### config.mk
export PLATFORM = ihp-sg13g2
export DESIGN_NAME = log2_lut_interp_flat
export DESIGN_NICKNAME = d
export VERILOG_FILES = /design/src/rtl/log2_lut_interp_if.sv /design/src/rtl/log2_lut_interp.sv /design/src/flat_wrapper.sv
export SDC_FILE = /design/constraint.sdc
export NUM_CORES = 1
export LEC_CHECK = 0
export ABC_AREA = 0
export BUFFER_PORTS_ARGS = -buffer_cell sg13g2_buf_2
export CAP_MARGIN = 20
export CORE_MARGIN = 35
export CORE_UTILIZATION = 42
export DETAILED_ROUTE_END_ITERATION = 8
export PLACE_DENSITY_LB_ADDON = 0.08
export SLEW_MARGIN = 10
export SYNTH_ARGS = -nofsm -noshare
export SYNTH_HDL_FRONTEND = slang
export SYNTH_SLANG_ARGS = --single-unit
export TNS_END_PERCENT = 10
### constraint.sdc
create_clock -name clk -period 13.7 [get_ports clk]
set_input_delay 2.74 -clock clk [delete_from_list [all_inputs] [get_ports clk]]
set_output_delay 2.74 -clock clk [all_outputs]
set_load 0.1 [all_outputs]
### src/rtl/log2_lut_interp_if.sv
// Handshake and ROM-port bundle of the log2 unit.
// Latency: none; this is wiring only.
// Backpressure: carries in_ready/out_ready between the unit and its neighbours.
interface log2_lut_interp_if #(
  parameter int IN_WIDTH   = 16,
  parameter int ADDR_WIDTH = 4,
  parameter int DATA_WIDTH = 20,
  parameter int E_WIDTH    = $clog2(IN_WIDTH)
);
  // operand side
  logic                          in_valid;
  logic                          in_ready;
  logic [IN_WIDTH-1:0]           in_data;
  // dual-port ROM side
  logic [ADDR_WIDTH-1:0]         lut_addr_a;
  logic [ADDR_WIDTH-1:0]         lut_addr_b;
  logic [DATA_WIDTH-1:0]         lut_q_a;
  logic [DATA_WIDTH-1:0]         lut_q_b;
  // result side
  logic                          out_valid;
  logic                          out_ready;
  logic [E_WIDTH+DATA_WIDTH-1:0] out_data;
  logic                          out_err;

  // the log2 unit itself
  modport slave (
    input  in_valid, in_data, lut_q_a, lut_q_b, out_ready,
    output in_ready, lut_addr_a, lut_addr_b, out_valid, out_data, out_err
  );

  // environment: operand producer, ROM and result consumer
  modport master (
    output in_valid, in_data, lut_q_a, lut_q_b, out_ready,
    input  in_ready, lut_addr_a, lut_addr_b, out_valid, out_data, out_err
  );
endinterface

### src/rtl/log2_lut_interp.sv
// Fixed-point log2: normalise, look up L[idx]/L[idx+1] in an external ROM, interpolate.
// Latency: operand presented in cycle T -> result valid after edge T+3; 1 result/cycle.
// Backpressure: single global advance enable; out stall freezes every stage and drops in_ready.
module log2_lut_interp #(
  parameter int IN_WIDTH   = 16,
  parameter int ADDR_WIDTH = 4,
  parameter int DATA_WIDTH = 20,
  parameter int R_BITS     = 8,
  parameter int E_WIDTH    = $clog2(IN_WIDTH)
) (
  input logic                clk,
  input logic                rst,
  log2_lut_interp_if.slave   bus
);

  // mantissa padded so idx and r can always be sliced from the top, even if
  // IN_WIDTH-1 is narrower than ADDR_WIDTH+R_BITS
  localparam int MW = IN_WIDTH - 1 + ADDR_WIDTH + R_BITS;
  localparam int PW = DATA_WIDTH + R_BITS + 1;
  localparam logic [DATA_WIDTH:0] ONE_HI = {1'b1, {DATA_WIDTH{1'b0}}};

  // global advance
  logic                          en;

  // S1 combinational normalisation
  logic [E_WIDTH-1:0]            lead_e;
  logic [E_WIDTH-1:0]            norm_sh;
  logic [IN_WIDTH-1:0]           norm_x;
  logic [MW-1:0]                 m_pad;
  logic [ADDR_WIDTH-1:0]         in_idx;
  logic [R_BITS-1:0]             in_r;
  logic                          in_z;

  // S1 registers
  logic                          s1_valid;
  logic [E_WIDTH-1:0]            s1_e;
  logic [ADDR_WIDTH-1:0]         s1_idx;
  logic [R_BITS-1:0]             s1_r;
  logic                          s1_z;

  // S2 registers
  logic                          s2_valid;
  logic [E_WIDTH-1:0]            s2_e;
  logic [R_BITS-1:0]             s2_r;
  logic                          s2_z;
  logic                          s2_wrap;

  // ROM data capture
  logic                          q_fresh;
  logic [DATA_WIDTH-1:0]         qa_sav;
  logic [DATA_WIDTH-1:0]         qb_sav;
  logic [DATA_WIDTH-1:0]         qa;
  logic [DATA_WIDTH-1:0]         qb;

  // interpolation
  logic [DATA_WIDTH:0]           hi;
  logic [DATA_WIDTH:0]           diff;
  logic [PW-1:0]                 prod;
  logic [DATA_WIDTH:0]           step;
  logic [DATA_WIDTH-1:0]         frac;
  logic [E_WIDTH+DATA_WIDTH-1:0] nxt_data;

  // output registers
  logic                          out_valid_q;
  logic [E_WIDTH+DATA_WIDTH-1:0] out_data_q;
  logic                          out_err_q;

  // bits that are dropped by construction (leading one, truncated products)
  logic                          unused_bits;

  assign en           = !out_valid_q || bus.out_ready;
  assign bus.in_ready = en;

  // priority encoder: highest set bit wins because later iterations overwrite
  always_comb begin
    lead_e = '0;
    for (int i = 0; i < IN_WIDTH; i++) begin
      if (bus.in_data[i]) lead_e = E_WIDTH'(i);
    end
  end

  // shift the leading one up to the MSB; the bits below it form the mantissa.
  // x == 0 gives lead_e = 0 and an all-zero shift result, so idx = r = 0.
  assign norm_sh = E_WIDTH'(IN_WIDTH - 1) - lead_e;
  assign norm_x  = bus.in_data << norm_sh;
  assign m_pad   = {norm_x[IN_WIDTH-2:0], {(ADDR_WIDTH + R_BITS){1'b0}}};
  assign in_idx  = m_pad[MW-1 -: ADDR_WIDTH];
  assign in_r    = m_pad[MW-1-ADDR_WIDTH -: R_BITS];
  assign in_z    = (bus.in_data == '0);

  // S1: capture the normalised operand on accept
  always_ff @(posedge clk or posedge rst) begin
    if (rst) begin
      s1_valid <= 1'b0;
      s1_e     <= '0;
      s1_idx   <= '0;
      s1_r     <= '0;
      s1_z     <= 1'b0;
    end else if (en) begin
      s1_valid <= bus.in_valid;
      if (bus.in_valid) begin
        s1_e   <= lead_e;
        s1_idx <= in_idx;
        s1_r   <= in_r;
        s1_z   <= in_z;
      end
    end
  end

  // ROM addresses come straight from S1 so the ROM reads S1's item on the
  // same edge that moves it into S2
  assign bus.lut_addr_a = s1_idx;
  assign bus.lut_addr_b = s1_idx + ADDR_WIDTH'(1);

  // S2: exponent, weight and wrap flag wait here for the ROM words
  always_ff @(posedge clk or posedge rst) begin
    if (rst) begin
      s2_valid <= 1'b0;
      s2_e     <= '0;
      s2_r     <= '0;
      s2_z     <= 1'b0;
      s2_wrap  <= 1'b0;
    end else if (en) begin
      s2_valid <= s1_valid;
      if (s1_valid) begin
        s2_e    <= s1_e;
        s2_r    <= s1_r;
        s2_z    <= s1_z;
        s2_wrap <= (s1_idx == '1);
      end
    end
  end

  // ROM words belong to S2 only in the first cycle after S2 loads; keep a
  // copy so a stall does not let S1's lookup overwrite them
  always_ff @(posedge clk or posedge rst) begin
    if (rst) begin
      q_fresh <= 1'b0;
      qa_sav  <= '0;
      qb_sav  <= '0;
    end else begin
      q_fresh <= en && s1_valid;
      if (q_fresh) begin
        qa_sav <= bus.lut_q_a;
        qb_sav <= bus.lut_q_b;
      end
    end
  end

  assign qa = q_fresh ? bus.lut_q_a : qa_sav;
  assign qb = q_fresh ? bus.lut_q_b : qb_sav;

  // linear interpolation; the last segment's upper end is 1.0, which does not
  // fit in a ROM word, hence the wrap substitution
  always_comb begin
    hi       = s2_wrap ? ONE_HI : {1'b0, qb};
    diff     = hi - {1'b0, qa};
    prod     = {{R_BITS{1'b0}}, diff} * {{(DATA_WIDTH + 1){1'b0}}, s2_r};
    step     = prod[PW-1 -: (DATA_WIDTH + 1)];
    frac     = qa + step[DATA_WIDTH-1:0];
    nxt_data = s2_z ? '0 : {s2_e, frac};
  end

  assign unused_bits = ^{norm_x[IN_WIDTH-1], prod[R_BITS-1:0], step[DATA_WIDTH]};

  // OUT: result register, held stable while the consumer stalls
  always_ff @(posedge clk or posedge rst) begin
    if (rst) begin
      out_valid_q <= 1'b0;
      out_data_q  <= '0;
      out_err_q   <= 1'b0;
    end else if (en) begin
      out_valid_q <= s2_valid;
      if (s2_valid) begin
        out_data_q <= nxt_data;
        out_err_q  <= s2_z;
      end
    end
  end

  assign bus.out_valid = out_valid_q;
  assign bus.out_data  = out_data_q;
  assign bus.out_err   = out_err_q;

endmodule

### src/flat_wrapper.sv
// flat-port wrapper written by rule: the top's interface ports become plain ports
module log2_lut_interp_flat 
#(
  parameter int IN_WIDTH   = 16,
  parameter int ADDR_WIDTH = 4,
  parameter int DATA_WIDTH = 20,
  parameter int R_BITS     = 8,
  parameter int E_WIDTH    = $clog2(IN_WIDTH)
)
  (clk, rst, bus_in_valid, bus_in_data, bus_lut_q_a, bus_lut_q_b, bus_out_ready, bus_in_ready, bus_lut_addr_a, bus_lut_addr_b, bus_out_valid, bus_out_data, bus_out_err);
  log2_lut_interp_if #(.IN_WIDTH(IN_WIDTH), .ADDR_WIDTH(ADDR_WIDTH), .DATA_WIDTH(DATA_WIDTH), .E_WIDTH(E_WIDTH)) bus_i ();
  input logic clk;
  input logic rst;
  input wire logic [$bits(bus_i.in_valid)-1:0] bus_in_valid;
  input wire logic [$bits(bus_i.in_data)-1:0] bus_in_data;
  input wire logic [$bits(bus_i.lut_q_a)-1:0] bus_lut_q_a;
  input wire logic [$bits(bus_i.lut_q_b)-1:0] bus_lut_q_b;
  input wire logic [$bits(bus_i.out_ready)-1:0] bus_out_ready;
  output wire logic [$bits(bus_i.in_ready)-1:0] bus_in_ready;
  output wire logic [$bits(bus_i.lut_addr_a)-1:0] bus_lut_addr_a;
  output wire logic [$bits(bus_i.lut_addr_b)-1:0] bus_lut_addr_b;
  output wire logic [$bits(bus_i.out_valid)-1:0] bus_out_valid;
  output wire logic [$bits(bus_i.out_data)-1:0] bus_out_data;
  output wire logic [$bits(bus_i.out_err)-1:0] bus_out_err;
  assign bus_i.in_valid = bus_in_valid;
  assign bus_i.in_data = bus_in_data;
  assign bus_i.lut_q_a = bus_lut_q_a;
  assign bus_i.lut_q_b = bus_lut_q_b;
  assign bus_i.out_ready = bus_out_ready;
  assign bus_in_ready = bus_i.in_ready;
  assign bus_lut_addr_a = bus_i.lut_addr_a;
  assign bus_lut_addr_b = bus_i.lut_addr_b;
  assign bus_out_valid = bus_i.out_valid;
  assign bus_out_data = bus_i.out_data;
  assign bus_out_err = bus_i.out_err;
  log2_lut_interp #(.IN_WIDTH(IN_WIDTH), .ADDR_WIDTH(ADDR_WIDTH), .DATA_WIDTH(DATA_WIDTH), .R_BITS(R_BITS), .E_WIDTH(E_WIDTH)) u_core (.clk(clk), .rst(rst), .bus(bus_i));
endmodule
==> flow_metrics.py, run 1 <==
metrics = {
    "cells_and_area": {
        "area_growth_syn_to_layout_pct": 0.923,
        "final_nets": 2493,
        "antenna_cells": 0,
        "drive_above_1_share_pct": 5.24,
    },
    "clock_network": {
        "cts_tree": "built",
        "cts-root-buf": "buf_8",
        "cts-hold-fix-buffers": 0,
        "cts_buffers": 17,
        "cts_setup_buffers": 0,
        "cts.clk_slew.worst_paths_ns": 0.03,
        "clock_sinks": 100,
        "cts_resized": 0,
        "clock_latency_ns": 0.30,
        "clockBufferDepth": 2,
        "htree_levels": 4,
    },
    "hold_path": {
        "hold_start": "u_core.bus.out_data[23]$_DFFE_PP0P_",
        "holdCritPathClass": "reg2reg",
        "holdPathEnd": "u_core.bus.out_data[23]$_DFFE_PP0P_",
        "hold-path-cell-count": 2,
    },
    "logic_synthesis": {
        "synth_commonest_cells": "nand2_1, xnor2_1, buf_1",
        "synthCells": 2460,
        "synth_top_area_share_pct": 17.2,
        "yosysTopAreaCell": "dfrbpq_1",
        "ys_types": 40,
        "netlist_area_um2": 28500,
        "synth-seq-cells": 100,
        "synth_ff_type": "dfrbpq_1",
        "avgSynthCellArea_um2": 11.6,
        "synth_fp_nets": 2520,
        "yosysWarnings": 1,
        "yosysSeqAreaShare_pct": 17.2,
        "synth_area_leaders": "dfrbpq_1, xnor2_1, nand2_1, o21ai_1, buf_1",
        "synth.most_common_cell": "nand2_1",
    },
    "detailed_routing": {
        "first_pass_iters": 5,
        "ant_nets": 0,
        "routedWlPerCell_um": 29.2,
        "drc": 0,
        "vias_per_cell": 6.70,
        "num_vias": 16400,
        "initialDrtViolationCount": 1178,
        "routed_wl_mm": 71.4,
    },
    "critical_path": {
        "critPathKind": "in2reg",
        "crit_arrival_ns": 9.60,
        "timing.rr.end": "u_core.bus.out_data[17]$_DFFE_PP0P_",
        "max_stage_delay_ns": 0.46,
        "worstSetupEndpointType": "register",
        "critPathLaunchType": "input port",
        "reg2reg_from": "u_core.q_fresh$_DFF_PP0_",
        "crit_top_cell": "nor3_1",
        "crit_fanout": 8,
        "reg2reg_slack_ns": 6.07,
        "required_ns": 13.89,
        "worst_path_max_delay_cell": "a221oi_1",
        "r2r_cells": 35,
    },
    "global_routing": {
        "grtUsageTotal_pct": 8.35,
        "grt_overflow": 0,
        "grt_pass1_vias": 15500,
        "grt_antenna_before_repair": 1,
        "grt_max_degree": 17,
        "grt_pass1_wl_mm": 108,
    },
    "sta": {
        "relSlewSlack_pct": 77.0,
        "drv_slew": 0,
        "timing.final.crit_period_ns": 9.42,
        "drv_fanout": 1,
        "rsz0062_at_grt": "false",
        "worst_pin_slew_ns": 0.576,
        "setup_tns_ns": 0,
        "finalHoldViolCount": 0,
        "timing.fmax_ghz": 0.106,
        "finalCritPeriodShare_pct": 68.7,
        "skew_ns": 0.00589,
        "setup_viol": 0,
    },
    "run": {
        "max-cap-violations": 0,
    },
    "floorplan": {
        "nWellTaps": 0,
        "dieArea_um2": 109000,
        "start_util_pct": 42.6,
        "rows": 68,
        "die_h_um": 330,
        "core_area_um2": 66900,
        "die_width_um": 330,
        "io_pins": 95,
    },
    "place": {
        "gp_congestion": 0.500,
        "hpwl_mm": 59.9,
        "port_buffers": 94,
    },
    "status": {
        "run_status": "finished, violations left",
        "failed_checks": "max-fanout violations",
    },
}
[registers in the layout (all words and copies together), names as in the netlist]
name,cells
u_core.qa_sav,20
u_core.bus.out_err,1
u_core.s1_e,4
u_core.s2_r,8
u_core.bus.out_data,24
u_core.s2_wrap,1
u_core.s2_valid,1
u_core.s1_r,8
u_core.s1_valid,1
u_core.s1_z,1
u_core.q_fresh,1
u_core.s2_e,4
u_core.bus.lut_addr_a,4
u_core.bus.out_valid,1
u_core.s2_z,1
u_core.qb_sav,20
[metrics by stage]
stage | hold slack, ns | utilization [%] | instances | area [µm²] | worst slack (ns)
floorplan | 0.262 | - | 2460 | 28500 | 5.81
global placement | 0.281 | 41.8 | 2414 | 27900 | 4.19
detailed placement | 0.284 | 41.8 | 2414 | 27900 | 4.03
CTS | 0.295 | 43.0 | 2443 | 28800 | 4.37
global route | 0.304 | 43.0 | 2443 | 28800 | 3.56
finish | 0.288 | 43.0 | 2443 | 28800 | 4.28
[metal layers]
layer	global-route usage, %	routed length [µm]
Metal5	0	36
Metal3	11.8	27900
Metal2	22.7	40500
Metal4	0.0660	2930
[final cells by class]
class / count / area (µm²)
multi-input cells: 1986 / 20700
fillers: 4396 / 38100
repair buffers: 242 / 1930
clock buffers: 17 / 749
inverters: 86 / 468
clock inverters: 12 / 65.3
flip-flops and latches: 100 / 4900
[cells in the final DEF, fill, tap and decap left out, drive strengths merged, types with 12 or more instances in the layout]
master,synthesis,routed
mux2,79,79
nor2,173,173
xnor2,231,231
nor3,75,75
a22oi,62,62
buf,288,259
nand3,92,92
dfrbpq,100,100
o21ai,198,198
or2,34,34
and2,79,79
or3,14,14
a221oi,50,50
nand3b,12,12
nand2b,76,76
and3,28,28
a21o,57,57
nor4,32,32
inv,86,98
a21oi,177,177
nand2,321,321
nor2b,58,58
nand4,43,43
xor2,75,75
[worst max-delay path, delay by kind of cell]
kind            cells  cell delay, ns
compound gates     10            2.21
xor+xnor            5            0.93
buf+inv             4            0.59
mux                 1            0.20
simple gates       16            2.91
[cells by family after synthesis]
family,Yosys count,synth area share (%)
AND/OR/NAND/NOR,1056,32.2
buffers and inverters,374,10.3
AO/OA/AOI/OAI,544,19.5
flip-flops,100,17.2
multiplexers,80,5.16
XOR/XNOR,306,15.6
[how the worst max path moves through the flow]
stage	startpoint	to
3_3_place_gp	bus_lut_q_a[1]	u_core.bus.out_data[17]$_DFFE_PP0P_
2_1_floorplan	bus_lut_q_a[0]	u_core.bus.out_data[17]$_DFFE_PP0P_
6_report	bus_lut_q_a[1]	u_core.bus.out_data[17]$_DFFE_PP0P_
4_1_cts	bus_lut_q_a[1]	u_core.bus.out_data[17]$_DFFE_PP0P_
5_1_grt	bus_lut_q_a[1]	u_core.bus.out_data[17]$_DFFE_PP0P_
3_5_place_dp	bus_lut_q_a[1]	u_core.bus.out_data[17]$_DFFE_PP0P_
Power of run 1 is left out: the tool's default activity adds up to more than one toggle a clock period on the data nets, which glitch-free logic cannot reach.
==> run 2, diff against run 1 <==
Settings changed: ABC_AREA 0 to 1.
Clock period 13.7 ns to 7.7 ns, I/O delays scaled along.
==> flow_metrics.py, run 2 <==
metrics = {
    "status": {
        "run_status": "finished, violations left",
        "failed_checks": "max-fanout violations",
    },
    "critical_path": {
        "worstSetupEndpointType": "register",
        "critPathLaunchType": "input port",
        "max_stage_delay_ns": 0.23,
        "critical-path-top-delay-family": "simple AND/OR/NAND/NOR gates",
        "crit_arrival_ns": 6.40,
        "cp_num_buf_inv": 5,
        "crit_fanout": 6,
        "critPathKind": "in2reg",
        "worst_path_max_delay_cell": "nand2_1",
        "crit_top_cell": "nand3_1",
        "required_ns": 7.89,
    },
    "sta": {
        "finalHoldViolCount": 0,
        "drv_slew": 0,
        "relSlewSlack_pct": 79.6,
        "setup_viol": 0,
        "skew_ns": 0.0175,
        "drv_fanout": 1,
        "rsz0062_at_grt": "false",
        "worst_pin_slew_ns": 0.512,
        "finalCritPeriodShare_pct": 80.7,
        "timing.final.crit_period_ns": 6.21,
        "setup_tns_ns": 0,
        "timing.fmax_ghz": 0.161,
    },
    "logic_synthesis": {
        "synth_fp_nets": 2365,
        "netlist_area_um2": 24100,
        "ys_types": 35,
        "synth_top_area_share_pct": 20.3,
        "avgSynthCellArea_um2": 10.5,
        "synth_xor_area_share_pct": 10.5,
        "synth-simple-area-share_pct": 47.8,
        "yosysTopAreaCell": "dfrbpq_1",
        "synth_commonest_cells": "nand2_1, nand3_1, inv_1",
        "synth_comb_area_leader": "simple AND/OR/NAND/NOR gates",
        "synth_area_leaders": "dfrbpq_1, nand2_1, nand3_1, xnor2_1, nor2_1",
        "synthCells": 2305,
        "synth-compound-area-share_pct": 9.21,
        "yosysSeqAreaShare_pct": 20.3,
        "synth.most_common_cell": "nand2_1",
        "muxShareOfSynthArea_pct": 1.65,
        "yosysWarnings": 1,
        "synth-seq-cells": 100,
        "synth_ff_type": "dfrbpq_1",
    },
    "global_routing": {
        "grt_pass1_wl_mm": 86.1,
        "grt_overflow": 0,
        "grt_antenna_before_repair": 0,
        "grt_pass1_vias": 13300,
        "grtUsageTotal_pct": 7.44,
        "grt_max_degree": 17,
    },
    "floorplan": {
        "start_util_pct": 43.0,
        "nWellTaps": 0,
        "die_h_um": 310,
        "dieArea_um2": 95900,
        "rows": 62,
        "io_pins": 95,
        "die_width_um": 310,
        "core_area_um2": 56100,
    },
    "clock_network": {
        "clockBufferDepth": 2,
        "cts_resized": 0,
        "cts_tree": "built",
        "cts-root-buf": "buf_8",
        "htree_levels": 4,
        "clock_latency_ns": 0.31,
        "cts_setup_buffers": 0,
        "cts.clk_slew.worst_paths_ns": 0.03,
        "cts-hold-fix-buffers": 0,
        "cts_buffers": 17,
        "clock_sinks": 100,
    },
    "place": {
        "port_buffers": 94,
        "gp_congestion": 0.496,
        "hpwl_mm": 47.8,
    },
    "cells_and_area": {
        "largest_reg_flops": 24,
        "final_nets": 2453,
        "seq_area_um2": 4900,
        "mostFrequentLayoutCell": "nand2_1",
        "area_growth_syn_to_layout_pct": 4.94,
        "drive_above_1_share_pct": 10.2,
        "final_cell_mix": "nand2_1, nand3_1, inv_1, nor2_1, xnor2_1",
        "antenna_cells": 0,
        "nFillCells": 3699,
        "multiInputGateArea_um2": 16700,
    },
    "detailed_routing": {
        "num_vias": 13700,
        "ant_nets": 0,
        "routedWlPerCell_um": 23.5,
        "initialDrtViolationCount": 594,
        "drc": 0,
        "first_pass_iters": 4,
        "routed_wl_mm": 56.4,
        "vias_per_cell": 5.68,
    },
    "run": {
        "max-cap-violations": 0,
    },
    "hold_path": {
        "holdCritPathClass": "reg2reg",
    },
}
## run 2: routing by layer
layer   vias to the layer above  track usage, %  routed length (µm)
Metal1                     7461               -                   -
Metal5                        -               0                   8
Metal2                     5972            19.2               31900
Metal4                        2               0                1330
Metal3                      221            11.4               23200
## run 2: worst reg2reg max path, delay by kind of cell (launching register included)
family	cells	stage delay, ns
simple gates	40	4.02
buf+inv	5	0.58
xor+xnor	3	0.47
compound gates	2	0.20
flops	1	0.18
## run 2: cell families (layout without fill, tap and decap cells)
family | after synthesis | in the layout
flip-flops | 100 | 100
AND/OR/NAND/NOR | 1404 | 1404
buffers and inverters | 378 | 476
XOR/XNOR | 174 | 174
AO/OA/AOI/OAI | 227 | 227
multiplexers | 22 | 22
## run 2: per-stage QoR
step / util (%) / instances / setup WS (ns) / area (µm²) / hold slack, ns
3_3_place_gp: 43.7 / 2374 / 1.28 / 24500 / 0.281
4_1_cts: 45.1 / 2403 / 1.49 / 25300 / 0.292
6_report: 45.1 / 2403 / 1.49 / 25300 / 0.290
5_1_grt: 45.1 / 2403 / 0.844 / 25300 / 0.304
2_1_floorplan: - / 2305 / 2.18 / 24100 / 0.268
3_5_place_dp: 43.7 / 2374 / 1.16 / 24500 / 0.283
## run 2: path summary, 6_finish.rpt
path,from,endpoint,slack (ns),cells past startpoint
hold / removal,u_core.qb_sav[0]$_DFF_PP0_,u_core.qb_sav[0]$_DFF_PP0_,0.29,2
hold reg to reg,u_core.qb_sav[0]$_DFF_PP0_,u_core.qb_sav[0]$_DFF_PP0_,0.29,2
setup / recovery,bus_lut_q_a[2],u_core.bus.out_data[19]$_DFFE_PP0P_,1.49,50
max in group asynchronous,rst,u_core.qb_sav[13]$_DFF_PP0_,5.02,6
min in group asynchronous,rst,u_core.qa_sav[7]$_DFF_PP0_,1.54,2
setup reg to reg,u_core.q_fresh$_DFF_PP0_,u_core.bus.out_data[19]$_DFFE_PP0P_,2.17,50
## run 2: cell type report
cell class	instances	area share (%)
Multi-Input combinational cell	1827	65.9
Sequential cell	100	19.3
Inverter	284	6.20
Timing Repair Buffer	163	5.35
Clock buffer	17	2.96
Clock inverter	12	0.258
Power of run 2 is left out for the same reason.
==> run 3, diff against run 2 <==
Settings changed: ABC_AREA 1 to 0.
Clock period 7.7 ns to 6.3 ns, I/O delays scaled along.
==> flow_metrics.py, run 3 (synthesized netlist as in run 1, its figures left out) <==
metrics = {
    "detailed_routing": {
        "num_vias": 19200,
        "routed_wl_mm": 76.9,
        "metal2_length_mm": 42.5,
        "ant_nets": 0,
        "drc": 0,
        "dr_wl_metal4_mm": 3.90,
        "initialDrtViolationCount": 1228,
        "routedWlPerCell_um": 23.7,
        "wl_metal3_mm": 30.6,
        "highest_layer": "Metal4",
        "first_pass_iters": 5,
        "vias_per_cell": 5.92,
    },
    "critical_path": {
        "reg2reg_slack_ns": 0.16,
        "required_ns": 6.49,
        "crit_fanout": 6,
        "reg2reg_from": "u_core.q_fresh$_DFF_PP0_",
        "r2r_cells": 42,
        "max_stage_delay_ns": 0.20,
        "crit_arrival_ns": 6.86,
        "timing.rr.end": "u_core.bus.out_data[17]$_DFFE_PP0P_",
        "critPathLaunchType": "input port",
        "worst_path_max_delay_cell": "o21ai_1",
        "worstSetupEndpointType": "register",
        "crit_top_cell": "a221oi_1",
        "critPathKind": "in2reg",
    },
    "sta": {
        "drv_slew": 0,
        "worst_pin_slew_ns": 0.434,
        "fin_ws_ns": -0.369,
        "drv_fanout": 1,
        "finalCritPeriodShare_pct": 106,
        "finalHoldViolCount": 0,
        "setup_viol": 7,
        "relSlewSlack_pct": 82.7,
        "timing.fmax_ghz": 0.150,
        "timing.final.crit_period_ns": 6.67,
        "skew_ns": 0.00730,
        "rsz0062_at_grt": "true",
    },
    "floorplan": {
        "die_h_um": 330,
        "die_width_um": 330,
        "nWellTaps": 0,
        "start_util_pct": 42.6,
        "dieArea_um2": 109000,
        "core_area_um2": 66900,
        "io_pins": 95,
        "rows": 68,
    },
    "clock_network": {
        "clock_latency_ns": 0.31,
        "clock_sinks": 100,
        "cts.clk_slew.worst_paths_ns": 0.03,
        "cts_tree": "built",
        "cts-hold-fix-buffers": 0,
        "htree_levels": 4,
        "cts-root-buf": "buf_8",
        "cts_buffers": 17,
        "clockBufferDepth": 2,
    },
    "cells_and_area": {
        "area_growth_syn_to_layout_pct": 24.0,
        "finalNonFillerCells": 3240,
        "drive_above_1_share_pct": 8.67,
        "post-route-cell-area_um2": 35300,
        "mostFrequentLayoutCell": "buf_1",
        "antenna_cells": 0,
        "largest_reg_flops": 24,
        "final_cell_mix": "buf_1, nand2_1, xnor2_1, o21ai_1, buf_2",
        "final_nets": 3290,
    },
    "status": {
        "run_status": "finished, violations left",
        "failed_checks": "max-fanout violations, negative setup slack",
    },
    "global_routing": {
        "grt_pass1_wl_mm": 119,
        "grt_pass1_vias": 18500,
        "grtUsageTotal_pct": 9.02,
        "grt_max_degree": 17,
        "grt_antenna_before_repair": 1,
        "grt_overflow": 0,
    },
    "hold_path": {
        "hold-path-cell-count": 2,
        "holdPathEnd": "u_core.s1_e[0]$_DFFE_PP0P_",
        "hold_start": "u_core.s1_e[0]$_DFFE_PP0P_",
        "holdCritPathClass": "reg2reg",
    },
    "place": {
        "port_buffers": 94,
        "hpwl_mm": 64.2,
        "dp.cells": 3143,
        "gp_congestion": 0.499,
        "postPlaceCellArea_um2": 33700,
    },
    "run": {
        "max-cap-violations": 0,
    },
}
## run 3: changes by cell type in the layout (fill, tap and decap cells not counted), moves of 56 or more
cell,change
nor2_1,-60
nand2_1,-269
inv_1,-189
o21ai_1,+110
a21oi_1,+72
a22oi_1,+56
xnor2_1,+116
nand3_1,-204
mux2_1,+56
buf_1,+759
nand2_2,-78
buf_2,+88
and2_1,+61
nor3_1,+61
## run 3: cell type report
class | count | area (µm²)
clock buffer | 17 | 749
timing repair buffer | 1039 | 8280
clock inverter | 12 | 65.3
fill | 4148 | 31500
multi-input combinational | 1986 | 20900
inverter | 86 | 468
sequential | 100 | 4900
## run 3: critical path, delay by kind of cell
family	cells	cell delay [ns]
AND/OR/NAND/NOR	15	1.72
buffers and inverters	14	1.56
AO/OA/AOI/OAI	12	1.55
XOR/XNOR	5	0.66
multiplexers	1	0.14
## run 3: worst max path at each step
| stage | startpoint | to | slack, ns | cells past startpoint |
|---|---|---|---|---|
| floorplan | bus_lut_q_a[0] | u_core.bus.out_data[17]$_DFFE_PP0P_ | -0.05 | 45 |
| global placement | bus_lut_q_b[1] | u_core.bus.out_data[17]$_DFFE_PP0P_ | -0.71 | 40 |
| detailed placement | bus_lut_q_a[0] | u_core.bus.out_data[17]$_DFFE_PP0P_ | -0.88 | 40 |
| CTS | bus_lut_q_b[1] | u_core.bus.out_data[17]$_DFFE_PP0P_ | -0.1 | 43 |
| global route | bus_lut_q_b[1] | u_core.bus.out_data[17]$_DFFE_PP0P_ | -0.81 | 44 |
| finish | bus_lut_q_b[2] | u_core.bus.out_data[17]$_DFFE_PP0P_ | -0.37 | 47 |
## run 3: metal layers
layer   track usage, %  vias up
Metal5               0        -
Metal4           0.221        0
Metal3            13.2      574
Metal2            23.7     8676
Metal1               -     9927
## run 3: timing repair
action	CTS	global route
hold endpoints to repair	0	0
gates resized for setup	45	25
pin swaps	68	54
endpoints found under the setup margin	7	10
setup buffers	62	12
cloned	0	0
## run 3: through the flow
stage | utilization (%) | setup WS, ns | hold WS (ns) | TNS (ns)
floorplan | - | -0.0452 | 0.262 | -0.0452
global placement | 50.3 | -0.709 | 0.276 | -3.05
detailed placement | 50.3 | -0.879 | 0.276 | -4.21
CTS | 52.6 | -0.0993 | 0.293 | -0.486
global route | 52.9 | -0.811 | 0.306 | -5.41
finish | 52.9 | -0.369 | 0.289 | -1.71
Power of run 3 is left out for the same reason.
